===== src/rtl/cmd_tx_pkg.sv =====
// Shared types and constants for the cmd_tx ASCII command encoder.
// Covers the command/state enums, ASCII bytes and the decimal power-of-ten table.
package cmd_tx_pkg;

  typedef enum logic [1:0] {
    CT_BIN  = 2'b00,
    CT_FLT  = 2'b01,
    CT_TICK = 2'b10,
    CT_RSV  = 2'b11
  } cmd_type_e;

  typedef enum logic [3:0] {
    S_IDLE, S_CMD, S_SP1, S_ID1, S_ID0, S_SP2, S_IDX, S_SP3, S_VBIN, S_VDEC, S_NL
  } state_e;

  localparam logic [7:0] ASC_SP = 8'h20;
  localparam logic [7:0] ASC_NL = 8'h0A;
  localparam logic [7:0] ASC_0  = 8'h30;
  localparam logic [7:0] ASC_B  = 8'h62;
  localparam logic [7:0] ASC_F  = 8'h66;
  localparam logic [7:0] ASC_T  = 8'h74;

  localparam int DEC_DIGITS = 5;
  localparam logic [15:0] POW10 [DEC_DIGITS] = '{16'd10000, 16'd1000, 16'd100, 16'd10, 16'd1};

  // Position of the most significant non-zero digit; value 0 starts at the units digit.
  function automatic logic [2:0] dec_first_pos(input logic [15:0] v);
    logic [2:0] p;
    p = 3'(DEC_DIGITS - 1);
    for (int i = DEC_DIGITS - 1; i >= 0; i--) begin
      if (v >= POW10[i]) p = 3'(i);
    end
    return p;
  endfunction

endpackage


===== src/rtl/cmd_tx_if.sv =====
// Command and byte-stream signals of cmd_tx. Both channels are valid/ready: a transfer
// happens on a cycle with valid && ready; the producer holds its payload stable until then.
interface cmd_tx_if;
  logic        cmd_valid;
  logic        cmd_ready;
  logic [1:0]  cmd_type;
  logic [1:0]  cmd_id;
  logic [3:0]  cmd_index;
  logic [63:0] cmd_value;
  logic [7:0]  tx_data;
  logic        tx_valid;
  logic        tx_ready;
  logic        busy;
  logic        err;

  modport master (
    output cmd_valid, cmd_type, cmd_id, cmd_index, cmd_value, tx_ready,
    input  cmd_ready, tx_data, tx_valid, busy, err
  );

  modport slave (
    input  cmd_valid, cmd_type, cmd_id, cmd_index, cmd_value, tx_ready,
    output cmd_ready, tx_data, tx_valid, busy, err
  );
endinterface


===== src/rtl/cmd_tx_dec.sv =====
// Sequential decimal digit generator: repeated subtraction of powers of ten, MSB digit first,
// no leading zeros. start_i loads a value; each digit is held until digit_ready_i.
module cmd_tx_dec
  import cmd_tx_pkg::*;
(
  input  logic        clk,
  input  logic        rst_n,
  input  logic        start_i,
  input  logic [15:0] value_i,
  output logic        digit_valid_o,
  output logic [3:0]  digit_o,
  output logic        last_o,
  input  logic        digit_ready_i
);

  logic [15:0] rem_q, rem_d;
  logic [2:0]  pos_q, pos_d;
  logic [3:0]  cnt_q, cnt_d;
  logic        run_q, run_d;
  logic        dv_q,  dv_d;

  // Starting at the leading digit keeps every digit within nine subtractions plus one compare.
  always_comb begin
    rem_d = rem_q;
    pos_d = pos_q;
    cnt_d = cnt_q;
    run_d = run_q;
    dv_d  = dv_q;
    if (start_i) begin
      rem_d = value_i;
      pos_d = dec_first_pos(value_i);
      cnt_d = 4'd0;
      run_d = 1'b1;
      dv_d  = 1'b0;
    end else if (dv_q) begin
      if (digit_ready_i) begin
        dv_d  = 1'b0;
        cnt_d = 4'd0;
        if (pos_q == 3'(DEC_DIGITS - 1)) run_d = 1'b0;
        else pos_d = pos_q + 3'd1;
      end
    end else if (run_q) begin
      if (rem_q >= POW10[pos_q]) begin
        rem_d = rem_q - POW10[pos_q];
        cnt_d = cnt_q + 4'd1;
      end else begin
        dv_d = 1'b1;
      end
    end
  end

  always_ff @(posedge clk or negedge rst_n) begin
    if (!rst_n) begin
      rem_q <= 16'd0;
      pos_q <= 3'd0;
      cnt_q <= 4'd0;
      run_q <= 1'b0;
      dv_q  <= 1'b0;
    end else begin
      rem_q <= rem_d;
      pos_q <= pos_d;
      cnt_q <= cnt_d;
      run_q <= run_d;
      dv_q  <= dv_d;
    end
  end

  assign digit_valid_o = dv_q;
  assign digit_o       = cnt_q;
  assign last_o        = (pos_q == 3'(DEC_DIGITS - 1));

endmodule


===== src/rtl/cmd_tx.sv =====
// cmd_tx: turns one command into an ASCII frame on a byte stream ("b ..", "f ..", "t").
// Define CMD_TX_FLOAT_EN to build the decimal path and accept 'f' commands.
module cmd_tx
  import cmd_tx_pkg::*;
#(
  parameter int BIN_W = 8
) (
  input  logic   clk,
  input  logic   rst_n,
  cmd_tx_if.slave bus,
  output state_e dbg_state_o
);

  localparam logic [5:0] BIT_TOP = 6'(BIN_W - 1);

  state_e      state_q, state_d;
  logic        rdy_q, err_q, err_d;
  logic [5:0]  bit_q, bit_d;
  cmd_type_e   type_q;
  logic [1:0]  id_q;
  logic [3:0]  idx_q;
  logic [63:0] val_q;

  logic        cmd_ready, accept, legal, hs, tx_valid;
  logic [7:0]  tx_data;
  cmd_type_e   in_type;
  logic        dec_valid, dec_last;
  logic [3:0]  dec_digit;

`ifdef CMD_TX_FLOAT_EN
  localparam logic FLT_OK = 1'b1;
  logic dec_start, dec_ready;
  assign dec_start = (state_q == S_SP3) && hs && (type_q == CT_FLT);
  assign dec_ready = (state_q == S_VDEC) && bus.tx_ready;

  cmd_tx_dec u_dec (
    .clk           (clk),
    .rst_n         (rst_n),
    .start_i       (dec_start),
    .value_i       (val_q[15:0]),
    .digit_valid_o (dec_valid),
    .digit_o       (dec_digit),
    .last_o        (dec_last),
    .digit_ready_i (dec_ready)
  );
`else
  localparam logic FLT_OK = 1'b0;
  assign dec_valid = 1'b0;
  assign dec_digit = 4'd0;
  assign dec_last  = 1'b0;
`endif

  // rdy_q keeps cmd_ready low while reset is held and for the cycle it is released in.
  assign cmd_ready = rdy_q && (state_q == S_IDLE);
  assign accept    = bus.cmd_valid && cmd_ready;
  assign in_type   = cmd_type_e'(bus.cmd_type);
  assign legal     = (bus.cmd_index <= 4'd9) &&
                     ((in_type == CT_BIN) || (in_type == CT_TICK) || (FLT_OK && (in_type == CT_FLT)));

  always_comb begin
    state_d  = state_q;
    bit_d    = bit_q;
    err_d    = 1'b0;
    tx_valid = 1'b0;
    tx_data  = 8'h00;
    case (state_q)
      S_CMD: begin
        tx_valid = 1'b1;
        tx_data  = (type_q == CT_BIN) ? ASC_B : (type_q == CT_FLT) ? ASC_F : ASC_T;
      end
      S_SP1, S_SP2, S_SP3: begin tx_valid = 1'b1; tx_data = ASC_SP; end
      S_ID1:  begin tx_valid = 1'b1; tx_data = ASC_0 | {7'd0, id_q[1]}; end
      S_ID0:  begin tx_valid = 1'b1; tx_data = ASC_0 | {7'd0, id_q[0]}; end
      S_IDX:  begin tx_valid = 1'b1; tx_data = ASC_0 + {4'd0, idx_q}; end
      S_VBIN: begin tx_valid = 1'b1; tx_data = ASC_0 | {7'd0, val_q[bit_q]}; end
      S_VDEC: begin tx_valid = dec_valid; tx_data = ASC_0 | {4'd0, dec_digit}; end
      S_NL:   begin tx_valid = 1'b1; tx_data = ASC_NL; end
      default: ;
    endcase
    hs = tx_valid && bus.tx_ready;

    case (state_q)
      S_IDLE: if (accept) begin
        if (legal) state_d = S_CMD;
        else       err_d   = 1'b1;
      end
      S_CMD:  if (hs) state_d = (type_q == CT_TICK) ? S_NL : S_SP1;
      S_SP1:  if (hs) state_d = S_ID1;
      S_ID1:  if (hs) state_d = S_ID0;
      S_ID0:  if (hs) state_d = S_SP2;
      S_SP2:  if (hs) state_d = S_IDX;
      S_IDX:  if (hs) state_d = S_SP3;
      S_SP3:  if (hs) begin
        if (type_q == CT_FLT) state_d = S_VDEC;
        else begin
          state_d = S_VBIN;
          bit_d   = BIT_TOP;
        end
      end
      S_VBIN: if (hs) begin
        if (bit_q == 6'd0) state_d = S_NL;
        else               bit_d   = bit_q - 6'd1;
      end
      S_VDEC: if (hs && dec_last) state_d = S_NL;
      S_NL:   if (hs) state_d = S_IDLE;
      default: state_d = S_IDLE;
    endcase
  end

  always_ff @(posedge clk or negedge rst_n) begin
    if (!rst_n) begin
      state_q <= S_IDLE;
      rdy_q   <= 1'b0;
      err_q   <= 1'b0;
      bit_q   <= 6'd0;
      type_q  <= CT_BIN;
      id_q    <= 2'd0;
      idx_q   <= 4'd0;
      val_q   <= 64'd0;
    end else begin
      state_q <= state_d;
      rdy_q   <= 1'b1;
      err_q   <= err_d;
      bit_q   <= bit_d;
      if (accept) begin
        type_q <= in_type;
        id_q   <= bus.cmd_id;
        idx_q  <= bus.cmd_index;
        val_q  <= bus.cmd_value;
      end
    end
  end

  assign bus.cmd_ready = cmd_ready;
  assign bus.tx_valid  = tx_valid;
  assign bus.tx_data   = tx_data;
  assign bus.busy      = (state_q != S_IDLE);
  assign bus.err       = err_q;
  assign dbg_state_o   = state_q;

endmodule


===== src/flat_wrapper.sv =====
// flat-port wrapper written by rule: the top's interface ports become plain ports
module cmd_tx_flat import cmd_tx_pkg::*;
#(
  parameter int BIN_W = 8
)
  (clk, rst_n, dbg_state_o, bus_cmd_valid, bus_cmd_type, bus_cmd_id, bus_cmd_index, bus_cmd_value, bus_tx_ready, bus_cmd_ready, bus_tx_data, bus_tx_valid, bus_busy, bus_err);
  cmd_tx_if bus_i ();
  input  logic clk;
  input  logic rst_n;
  output state_e dbg_state_o;
  input wire logic [$bits(bus_i.cmd_valid)-1:0] bus_cmd_valid;
  input wire logic [$bits(bus_i.cmd_type)-1:0] bus_cmd_type;
  input wire logic [$bits(bus_i.cmd_id)-1:0] bus_cmd_id;
  input wire logic [$bits(bus_i.cmd_index)-1:0] bus_cmd_index;
  input wire logic [$bits(bus_i.cmd_value)-1:0] bus_cmd_value;
  input wire logic [$bits(bus_i.tx_ready)-1:0] bus_tx_ready;
  output wire logic [$bits(bus_i.cmd_ready)-1:0] bus_cmd_ready;
  output wire logic [$bits(bus_i.tx_data)-1:0] bus_tx_data;
  output wire logic [$bits(bus_i.tx_valid)-1:0] bus_tx_valid;
  output wire logic [$bits(bus_i.busy)-1:0] bus_busy;
  output wire logic [$bits(bus_i.err)-1:0] bus_err;
  assign bus_i.cmd_valid = bus_cmd_valid;
  assign bus_i.cmd_type = bus_cmd_type;
  assign bus_i.cmd_id = bus_cmd_id;
  assign bus_i.cmd_index = bus_cmd_index;
  assign bus_i.cmd_value = bus_cmd_value;
  assign bus_i.tx_ready = bus_tx_ready;
  assign bus_cmd_ready = bus_i.cmd_ready;
  assign bus_tx_data = bus_i.tx_data;
  assign bus_tx_valid = bus_i.tx_valid;
  assign bus_busy = bus_i.busy;
  assign bus_err = bus_i.err;
  cmd_tx #(.BIN_W(BIN_W)) u_core (.clk(clk), .rst_n(rst_n), .bus(bus_i), .dbg_state_o(dbg_state_o));
endmodule

===== config.mk =====
export PLATFORM = ihp-sg13g2
export DESIGN_NAME = cmd_tx_flat
export DESIGN_NICKNAME = d
export VERILOG_FILES = /design/src/rtl/cmd_tx_pkg.sv /design/src/rtl/cmd_tx_if.sv /design/src/rtl/cmd_tx_dec.sv /design/src/rtl/cmd_tx.sv /design/src/flat_wrapper.sv
export SDC_FILE = /design/constraint.sdc
export NUM_CORES = 1
export LEC_CHECK = 0
export BUFFER_PORTS_ARGS = -buffer_cell sg13g2_buf_2
export CAP_MARGIN = 20
export CELL_PAD_IN_SITES_DETAIL_PLACEMENT = 0
export CELL_PAD_IN_SITES_GLOBAL_PLACEMENT = 1
export CORE_UTILIZATION = 41
export DETAILED_ROUTE_END_ITERATION = 6
export PLACE_DENSITY = 0.79
export SYNTH_ARGS = -nofsm -noshare
export SYNTH_HDL_FRONTEND = slang
export SYNTH_SLANG_ARGS = --single-unit

===== constraint.sdc =====
create_clock -name clk -period 1 [get_ports clk]
set_input_delay 0.1 -clock clk [delete_from_list [all_inputs] [get_ports clk]]
set_output_delay 0.1 -clock clk [all_outputs]
set_load 0.01 [all_outputs]

==> Flow_metrics.wiki, run 1 <==
{| class="wikitable"
! Metric !! Value
|-
| Violated checks || max-fanout violations, negative setup slack
|-
| Drt wl/cell || 28.0 microns
|-
| Crit share post-route || 154%
|-
| Pins over their fanout limit || 1
|-
| Ratio of cells with drive above 1 in the final layout || 31.4%
|-
| Antenna viol nets, final || 0
|-
| Critical path launch point type || flop
|-
| Critical path endpoint category || output pin
|-
| First-pass GRT wire length || 27.1 mm
|-
| Yosys synthesis warning count || 1
|-
| Post-layout util || 68.6%
|-
| Via count of the first global-routing pass || 3,969
|-
| Most frequent cells in the layout || buf_2, buf_1, mux2_1, dfrbpq_1, dlygate4sd3_1
|-
| Average instance area after synthesis || 22.6 sq um
|-
| Share of the yosys chip area belonging to registers || 55.0%
|-
| Worst setup timing slack at the placement stage || -0.241 ns
|-
| Pre-antenna DRT Iters || 4
|-
| Crit Path Max Fanout || 7
|-
| Number of top-level pins || 92
|-
| Initial core utilization || 42.1%
|-
| #FFs+latches synth || 84
|-
| Hold WC Path Type || in2async
|-
| Via density per instance || 5.78
|-
| Crit path required time || 0.90 ns
|-
| Cell count after synthesis || 331
|-
| Crit Path Class || reg2out
|-
| Max rail drop VDD || 16.5 mV
|-
| Slew at the pin closest to its max-slew limit || 0.251 ns
|-
| Die extent in y || 170 microns
|-
| Core footprint || 17,800 sq um
|-
| Setup ws final || -0.537 ns
|-
| Antenna violations before repair || 0
|-
| Aggregate global-route resource usage || 8.29%
|-
| Power density cells || 1350 nW/um^2
|-
| Detailed Place HPWL || 12.2 mm
|-
| Final estimated routing congestion in global placement || 0.532
|-
| Total DRC errors in the routed layout || 0
|-
| Peak Freq || 651 MHz
|-
| Clk_skew || 0.00549 ns
|-
| Max-slew violation count || 0
|-
| Overflow left after global routing || 0
|-
| Number of buffer and inverter instances along the worst setup path || 2
|-
| Worst EP arrival || 1.44 ns
|-
| DRT iter0 DRCs || 220
|-
| Synth Net Count || 407
|-
| Inserted tap cell count || 0
|-
| Total inserted antenna cells || 0
|-
| Cell chain of the critical path || buf_8 > mux4_1 > mux2_1 > a221oi_1 > nor3_1 > a21o_1 > buf_2
|-
| Die ar. || 28,900 sq um
|-
| Delay contributed by the slowest stage of the critical path || 0.23 ns
|-
| Maximum buffer depth of the clock tree || 2
|-
| Count of distinct cell types in the synthesized netlist || 30
|-
| Port Buffers || 90
|-
| Die X-Extent || 170 microns
|-
| Total clock sinks || 84
|-
| Final setup viols || 92
|-
| Site row count || 35
|-
| Static Leakage || 488 nW
|-
| Source-to-sink clock delay at the later pin of the worst-skew pair || 0.33 ns
|-
| Syn Std Cell Area || 7480 sq um
|-
| Worst-path cell with the longest stage delay || mux4_1
|-
| Clock tree from TritonCTS || done
|-
| Kind of cell adding the most delay to the critical path || multiplexers
|-
| Maximum number of pins on one net before global-route repair || 17
|-
| Nets@finish || 726
|-
| CTS Buf Count || 17
|-
| Commonest non-fill, non-tap cell in the layout || buf_2
|-
| Clock period minus worst slack || 1.54 ns
|-
| H-tree levels || 4
|-
| Total detailed-routing wirelength || 18.6 mm
|-
| Accumulated negative setup slack || -29.68 ns
|-
| Synth-to-Final Area Change || 63.2%
|-
| Clock transition time at the flip-flop clock pins of the worst setup and hold paths || 0.04 ns
|-
| Count of vias placed by the detailed router || 3,829
|-
| Worst slew margin relative to its limit || 90.0%
|-
| Result of the run || finished, violations left
|-
| Top_reg_cell synth || dfrbpq_1
|-
| Setup repair after global routing missed its margin || yes
|-
| Final hold viol count || 0
|-
| Hold slack || 0.0518 ns
|-
| Buffer type at the clock tree root || buf_4
|-
| Max-cap violations || 0
|}
==> power by group <==
| group | internal (mW) | switching [mW] |
|---|---|---|
| registers | 6.76 | 0.695 |
| clock network | 1.28 | 0.922 |
| logic | 4.32 | 2.47 |
| total | 12.4 | 4.09 |
==> Yosys cell counts (2+ instances only) <==
| library cell | number | share of area, % |
|---|---|---|
| mux4_1 | 11 | 5.6 |
| nand2b_1 | 9 | 1.1 |
| a21o_1 | 5 | 0.85 |
| buf_4 | 9 | 1.7 |
| nor2b_1 | 8 | 0.97 |
| mux2_1 | 81 | 20 |
| o21ai_1 | 26 | 3.2 |
| a22oi_1 | 2 | 0.29 |
| nor2_1 | 10 | 0.97 |
| nand2_1 | 11 | 1.1 |
| nand3_1 | 10 | 1.2 |
| buf_1 | 5 | 0.49 |
| buf_2 | 8 | 0.97 |
| nand4_1 | 6 | 0.87 |
| a221oi_1 | 6 | 1.2 |
| a21oi_1 | 9 | 1.1 |
| nor3_1 | 6 | 0.73 |
| nand3b_1 | 2 | 0.34 |
| inv_1 | 11 | 0.80 |
| and2_1 | 3 | 0.36 |
| dfrbpq_1 | 84 | 55 |
==> layout make-up <==
| type | instances | area (sq um) |
|---|---|---|
| clock inverter | 12 | 65.3 |
| sequential | 84 | 4130 |
| clock buffer | 20 | 414 |
| timing repair buffer | 322 | 4360 |
| fill | 735 | 5580 |
| tie | 2 | 14.5 |
| multi-input combinational | 212 | 3120 |
| inverter | 11 | 99.8 |
==> sequential cells by signal, summed over array words and instances, names as in the netlist <==
name	cells
u_core.bit_q	6
u_core.bus.err	1
u_core.dbg_state_o	4
u_core.id_q	2
u_core.idx_q	4
u_core.rdy_q	1
u_core.type_q	2
u_core.val_q	64
==> worst paths after layout <==
path	from	to	slack (ns)	cells after the start
max	u_core.bit_q[2]	bus_tx_data[0]	-0.54	7
min reg2reg	u_core.val_q[53]	u_core.val_q[53]	0.32	1
max in group asynchronous	rst_n	u_core.val_q[15]	0.48	4
max reg2reg	u_core.dbg_state_o[0]	u_core.val_q[38]	-0.38	10
min in group clk	bus_cmd_valid	u_core.bus.err	0.10	5
min	rst_n	u_core.bit_q[2]	0.05	1
==> routing by layer <==
metal	routed length, microns	vias up	GRT usage (%)	part of all wire [%]
Metal1	-	1931	-	-
Metal2	10900	1757	22.7	58
Metal3	6960	141	11.7	37
Metal4	776	0	0.0788	4.2
Metal5	0	-	0	0
==> worst reg2reg max path, stage by stage (launching register included) <==
cell and delay (ns):
dfrbpq_2 0.19, buf_8 0.08, buf_8 0.07, buf_8 0.07, nor4_2 0.18, and2_2 0.16, nand2_2 0.08, buf_8 0.11
buf_16 0.09, buf_16 0.08, mux2_1 0.14
==> through the flow <==
step | total power, mW | cells | cell area (sq um)
2_1_floorplan | 10.6 | 331 | 7660
3_3_place_gp | 12.1 | 521 | 9220
3_5_place_dp | 12.2 | 522 | 9220
4_1_cts | 15.7 | 655 | 11800
5_1_grt | 17.2 | 663 | 12200
6_report | 16.4 | 663 | 12200
==> logic make-up after synthesis <==
kind of cell,share of synthesized area [%]
AO/OA/AOI/OAI,6.55
multiplexers,25.3
XOR/XNOR,0.194
other,0.194
buffers and inverters,4.00
AND/OR/NAND/NOR,8.76
flip-flops,55.0
==> repair_timing <==
item                                   4_1_cts  5_1_grt
hold buffers                                72        0
setup buffers                               35       12
gates resized for setup                     85       39
gates cloned                                 0        0
pin swaps                                   20       14
setup endpoints to repair                   92       92
endpoints found under the hold margin       72        0
Power figures use the tool's default switching activity.
==> inputs of run 2 (changes only) <==
--- a/config.mk
+++ b/config.mk
@@ -9,9 +9,10 @@
 export CAP_MARGIN = 20
 export CELL_PAD_IN_SITES_DETAIL_PLACEMENT = 0
 export CELL_PAD_IN_SITES_GLOBAL_PLACEMENT = 1
-export CORE_UTILIZATION = 41
+export CORE_UTILIZATION = 42
+export CTS_BUF_LIST = sg13g2_buf_8
 export DETAILED_ROUTE_END_ITERATION = 6
-export PLACE_DENSITY = 0.79
+export PLACE_DENSITY = 0.81
 export SYNTH_ARGS = -nofsm -noshare
 export SYNTH_HDL_FRONTEND = slang
 export SYNTH_SLANG_ARGS = --single-unit
==> Flow_metrics.wiki, run 2 (synthesis results as in run 1) <==
{| class="wikitable"
! Metric !! Value
|-
| Flip-flop count of the largest register after layout || 64
|-
| Share of power burned in registers || 48.1%
|-
| Kind of cell adding the most delay to the critical path || multiplexers
|-
| Switching power || 3.71 mW
|-
| Count of vias placed by the detailed router || 3,265
|-
| Crit Path Class || reg2out
|-
| Proportion of power drawn by the clock network || 14.1%
|-
| Registers with the most flip-flops || u_core.val_q (64), u_core.bit_q (6)
|-
| Critical path launch point type || flop
|-
| Final estimated routing congestion in global placement || 0.517
|-
| Accumulated negative setup slack || -17.15 ns
|-
| Worst EP arrival || 1.34 ns
|-
| Clock transition time at the flip-flop clock pins of the worst setup and hold paths || 0.03 ns
|-
| Ratio of cells with drive above 1 in the final layout || 33.8%
|-
| Clock tree from TritonCTS || done
|-
| Total inserted antenna cells || 0
|-
| Core footprint || 17,100 sq um
|-
| Overflow left after global routing || 0
|-
| Hold WC Path Type || in2reg
|-
| Max rail drop VDD || 31.8 mV
|-
| Final setup viols || 92
|-
| Switching share of power || 24.0%
|-
| Power density cells || 1440 nW/um^2
|-
| Site row count || 34
|-
| Static Leakage || 499 nW
|-
| Maximum buffer depth of the clock tree || 2
|-
| Final hold viol count || 0
|-
| Setup repair after global routing missed its margin || yes
|-
| Detailed Place HPWL || 12.0 mm
|-
| Crit path required time || 0.90 ns
|-
| Peak Freq || 692 MHz
|-
| Violated checks || max-fanout violations, negative setup slack
|-
| Antenna violations before repair || 0
|-
| Combinational cell fraction of total power || 37.9%
|-
| DRT iter0 DRCs || 115
|-
| Nets@finish || 643
|-
| Max-cap violations || 0
|-
| Clock period minus worst slack || 1.44 ns
|-
| Pre-antenna DRT Iters || 4
|-
| Dpl cell area || 9130 sq um
|-
| Worst slew margin relative to its limit || 90.6%
|-
| Inserted tap cell count || 0
|-
| Critical path endpoint category || output pin
|-
| Non-Filler Cell Area, Final || 10,700 sq um
|-
| Die ar. || 28,400 sq um
|-
| Source-to-sink clock delay at the later pin of the worst-skew pair || 0.23 ns
|-
| Max-slew violation count || 0
|-
| Largest reg by FF count || u_core.val_q
|-
| Placed cells || 514
|-
| Die extent in y || 168 microns
|-
| Via density per instance || 5.66
|-
| Total DRC errors in the routed layout || 0
|-
| First-pass GRT wire length || 24.0 mm
|-
| Die X-Extent || 168 microns
|-
| Crit share post-route || 144%
|-
| Result of the run || finished, violations left
|-
| Aggregate global-route resource usage || 7.52%
|-
| Final Non-Filler Cells || 577
|-
| Commonest non-fill, non-tap cell in the layout || buf_2
|-
| Delay contributed by the slowest stage of the critical path || 0.22 ns
|-
| Worst-path cell with the longest stage delay || dfrbpq_2
|-
| Cell chain of the critical path || buf_8 > mux4_1 > mux2_1 > a221oi_1 > nor3_1 > a21o_1 > buf_2
|-
| Number of top-level pins || 92
|-
| Total clock sinks || 84
|-
| Crit Path Max Fanout || 8
|-
| Synth-to-Final Area Change || 43.3%
|-
| Buffer type at the clock tree root || buf_8
|-
| Total Power Consumption || 15.4 mW
|-
| Initial core utilization || 43.8%
|-
| Drt wl/cell || 27.3 microns
|-
| Number of hold-repair buffers added at the cts stage || 0
|-
| Number of buffer and inverter instances along the worst setup path || 2
|-
| Total detailed-routing wirelength || 15.8 mm
|-
| Clk_skew || 0.00237 ns
|-
| H-tree levels || 4
|-
| Slew at the pin closest to its max-slew limit || 0.235 ns
|-
| Port Buffers || 90
|-
| Cell-internal power || 11.7 mW
|-
| Worst setup timing slack at the placement stage || -0.254 ns
|-
| Antenna viol nets, final || 0
|-
| Layout fillers || 811
|-
| Maximum number of pins on one net before global-route repair || 17
|-
| CTS Buf Count || 17
|-
| Most frequent cells in the layout || buf_2, buf_1, mux2_1, dfrbpq_1, buf_8
|-
| Via count of the first global-routing pass || 3,620
|-
| Setup ws final || -0.444 ns
|-
| Pins over their fanout limit || 1
|}
[run 2: cell count changes in the layout (fill, tap and decap cells not counted), moves of 2 or more]
cell	change
dlygate4sd3_1	-72
buf_1	-6
buf_16	-4
buf_2	-3
inv_8	-2
nand2_1	+2
nand2_2	-2
[run 2: layout make-up]
type                    count  area [sq um]  share of cell area (%)
repair buffers            239          2920                    27.3
clock inverters            12          65.3                   0.610
clock buffers              17           401                    3.74
tie cells                   2          14.5                   0.136
inverters                  11          76.2                   0.711
flip-flops and latches     84          4130                    38.6
multi-input cells         212          3100                    29.0
[run 2: worst reg2reg max path, stage by stage, from the launching register on]
cell and delay [ns]:
dfrbpq_2 0.20, buf_2 0.08, nor4_2 0.14, and2_2 0.16, nand2_2 0.11, buf_8 0.12, o21ai_1 0.09, nand3_1 0.11
o21ai_1 0.07
[run 2: timing repair]
action	CTS	global route
setup endpoints to repair	91	92
gates resized for setup	69	35
setup buffers	23	22
pin swaps	19	13
[run 2: path summary, 6_finish.rpt]
check | startpoint | end | slack [ns] | cells past startpoint
max | u_core.bit_q[1] | bus_tx_data[0] | -0.44 | 7
min | bus_cmd_value[43] | u_core.val_q[43] | 0.06 | 2
max reg2reg | u_core.dbg_state_o[2] | u_core.dbg_state_o[0] | -0.24 | 8
min reg2reg | u_core.val_q[50] | u_core.val_q[50] | 0.32 | 1
max in group asynchronous | rst_n | u_core.val_q[36] | 0.52 | 3
min in group asynchronous | rst_n | u_core.val_q[52] | 0.13 | 1
[run 2: stage by stage]
| step | util, % | hold slack, ns |
|---|---|---|
| 2_1_floorplan | - | 0.197 |
| 3_3_place_gp | 53.4 | 0.292 |
| 3_5_place_dp | 53.4 | 0.293 |
| 4_1_cts | 60.3 | 0.0510 |
| 5_1_grt | 62.7 | 0.0445 |
| 6_report | 62.7 | 0.0634 |
[run 2: power groups by stage]
stage	registers, mW	logic [mW]	clock network, mW
after floorplan	7.18	3.38	0
final	7.42	5.84	2.17
after global placement	7.41	4.55	0
after detailed placement	7.42	4.65	0
after global routing	7.55	6.29	2.34
after CTS	7.42	5.44	2.20
[run 2: metal layers]
| metal | global-route usage, % | vias up | wire length [microns] |
|---|---|---|---|
| Metal5 | 0 | - | 0 |
| Metal4 | 0 | 0 | 133 |
| Metal3 | 11.6 | 42 | 6590 |
| Metal2 | 19.4 | 1466 | 9050 |
| Metal1 | - | 1757 | - |
==> inputs of run 3 (changes only) <==
--- a/config.mk
+++ b/config.mk
@@ -9,10 +9,11 @@
 export CAP_MARGIN = 20
 export CELL_PAD_IN_SITES_DETAIL_PLACEMENT = 0
 export CELL_PAD_IN_SITES_GLOBAL_PLACEMENT = 1
-export CORE_UTILIZATION = 42
+export CORE_UTILIZATION = 50
 export CTS_BUF_LIST = sg13g2_buf_8
 export DETAILED_ROUTE_END_ITERATION = 6
-export PLACE_DENSITY = 0.81
+export PLACE_DENSITY = 0.9
+export SETUP_SLACK_MARGIN = 0.4
 export SYNTH_ARGS = -nofsm -noshare
 export SYNTH_HDL_FRONTEND = slang
 export SYNTH_SLANG_ARGS = --single-unit
==> constraint.sdc (replaced) <==
create_clock -name clk -period 1.8 [get_ports clk]
set_input_delay 0.18 -clock clk [delete_from_list [all_inputs] [get_ports clk]]
set_output_delay 0.18 -clock clk [all_outputs]
set_load 0.01 [all_outputs]
==> Flow_metrics.wiki, run 3 (synthesis results as in run 1) <==
{| class="wikitable"
! Metric !! Value
|-
| Number of hold-repair buffers added at the cts stage || 0
|-
| Nets@finish || 551
|-
| First-pass GRT wire length || 22.0 mm
|-
| Source-to-sink clock delay at the later pin of the worst-skew pair || 0.22 ns
|-
| Detailed Place HPWL || 11.2 mm
|-
| Final estimated routing congestion in global placement || 0.559
|-
| Critical path endpoint category || output pin
|-
| Final Non-Filler Cells || 485
|-
| DRT iter0 DRCs || 148
|-
| Violated checks || max-fanout violations
|-
| Die ar. || 24,700 sq um
|-
| Number of top-level pins || 92
|-
| Detail Route Metal4 WL || 479 microns
|-
| Count of vias placed by the detailed router || 2,998
|-
| Clk_skew || 0.00441 ns
|-
| Core footprint || 14,300 sq um
|-
| Die extent in y || 157 microns
|-
| Slew at the pin closest to its max-slew limit || 0.253 ns
|-
| Layer with the highest usage || Metal2
|-
| Power density cells || 844 nW/um^2
|-
| Setup repair after global routing missed its margin || yes
|-
| Via density per instance || 6.18
|-
| Via count of the first global-routing pass || 3,318
|-
| Crit share post-route || 86.9%
|-
| Static Leakage || 396 nW
|-
| Accumulated negative setup slack || 0 ns
|-
| Max rail drop VDD || 7.59 mV
|-
| Aggregate global-route resource usage || 7.89%
|-
| Crit Path Class || reg2out
|-
| Largest reg by FF count || u_core.val_q
|-
| Maximum number of pins on one net before global-route repair || 17
|-
| Crit path required time || 1.62 ns
|-
| Site row count || 31
|-
| Crit Path Max Fanout || 6
|-
| Peak Freq || 639 MHz
|-
| Drt wl/cell || 29.5 microns
|-
| Clock transition time at the flip-flop clock pins of the worst setup and hold paths || 0.03 ns
|-
| Final setup viols || 0
|-
| Critical path launch point type || flop
|-
| Worst slew margin relative to its limit || 89.9%
|-
| Commonest non-fill, non-tap cell in the layout || buf_2
|-
| Total DRC errors in the routed layout || 0
|-
| Maximum buffer depth of the clock tree || 2
|-
| Registers with the most flip-flops || u_core.val_q (64), u_core.bit_q (6)
|-
| Die X-Extent || 157 microns
|-
| Pins over their fanout limit || 1
|-
| Overflow left after global routing || 0
|-
| Ratio of cells with drive above 1 in the final layout || 28.9%
|-
| Clock period minus worst slack || 1.56 ns
|-
| Global-route track usage on Metal4 || 0.129%
|-
| Pre-antenna DRT Iters || 4
|-
| Worst EP arrival || 1.38 ns
|-
| CTS Buf Count || 17
|-
| Clock tree from TritonCTS || done
|-
| Buffer type at the clock tree root || buf_8
|-
| Total clock sinks || 84
|-
| Total inserted antenna cells || 0
|-
| Result of the run || finished, violations left
|-
| Antenna viol nets, final || 0
|-
| Max-slew violation count || 0
|-
| Flip-flop count of the largest register after layout || 64
|-
| Antenna violations before repair || 0
|-
| Most frequent cells in the layout || buf_2, mux2_1, dfrbpq_1, buf_1, o21ai_1
|-
| Length of routed wiring on Metal2 || 7.31 mm
|-
| Total detailed-routing wirelength || 14.3 mm
|-
| Initial core utilization || 52.3%
|-
| Final hold viol count || 0
|-
| Synth-to-Final Area Change || 21.3%
|-
| Placed cells || 443
|-
| Metal3 layer usage reported by global route || 13.1%
|-
| Max-cap violations || 0
|-
| Metal2 Use GR || 19.0%
|-
| Hold WC Path Type || in2reg
|-
| Metal3 WL || 6.52 mm
|-
| Port Buffers || 90
|-
| Inserted tap cell count || 0
|-
| H-tree levels || 4
|}
run 3: worst max-delay path: stages, from the launching register on:
cell,delay (ns)
dfrbpq_2,0.22
buf_1,0.08
buf_2,0.12
mux4_1,0.26
mux2_1,0.14
nand2_1,0.05
a21oi_1,0.06
a21o_1,0.14
buf_2,0.09
run 3: layout make-up:
| type | instances | area, sq um |
|---|---|---|
| fill | 670 | 5220 |
| sequential | 84 | 4120 |
| multi-input combinational | 212 | 3060 |
| timing repair buffer | 147 | 1340 |
| clock buffer | 17 | 401 |
| clock inverter | 12 | 65.3 |
| inverter | 11 | 61.7 |
| tie | 2 | 14.5 |
run 3: report_power, final:
part | internal [mW] | switching (mW)
logic | 1.37 | 0.923
registers | 3.75 | 0.413
clock network | 0.707 | 0.488
total | 5.83 | 1.82
run 3: per-stage QoR:
step / instance area [sq um] / hold WS (ns) / setup slack (ns) / util [%] / power (mW)
final: 9070 / 0.146 / 0.236 / 63.5 / 7.66
after floorplan: 7480 / 0.277 / 0.601 / - / 5.69
after CTS: 8980 / 0.133 / 0.240 / 62.8 / 7.63
after detailed placement: 8410 / 0.310 / 0.327 / 58.9 / 6.35
after global routing: 9070 / 0.129 / 0.151 / 63.5 / 8.05
after global placement: 8410 / 0.308 / 0.342 / 58.9 / 6.27
run 3: worst paths after layout:
kind | from | end | slack (ns) | depth (start not counted)
min reg2reg | u_core.val_q[1] | u_core.val_q[1] | 0.32 | 1
max reg2reg | u_core.bit_q[1] | u_core.dbg_state_o[1] | 0.43 | 9
min in group asynchronous | rst_n | u_core.val_q[11] | 0.32 | 2
max | u_core.bit_q[1] | bus_tx_data[0] | 0.24 | 8
max in group asynchronous | rst_n | u_core.rdy_q | 1.08 | 4
min | bus_cmd_value[35] | u_core.val_q[35] | 0.15 | 2
run 3: timing repair:
item | in CTS | in global routing
pin swaps | 4 | 5
setup endpoints to repair | 32 | 37
gates resized for setup | 13 | 11
setup buffers | 6 | 7
run 3: routing by layer:
layer	vias to the layer above	part of all wire, %
Metal5	-	0
Metal4	0	3.3
Metal3	68	46
Metal2	1358	51
Metal1	1572	-
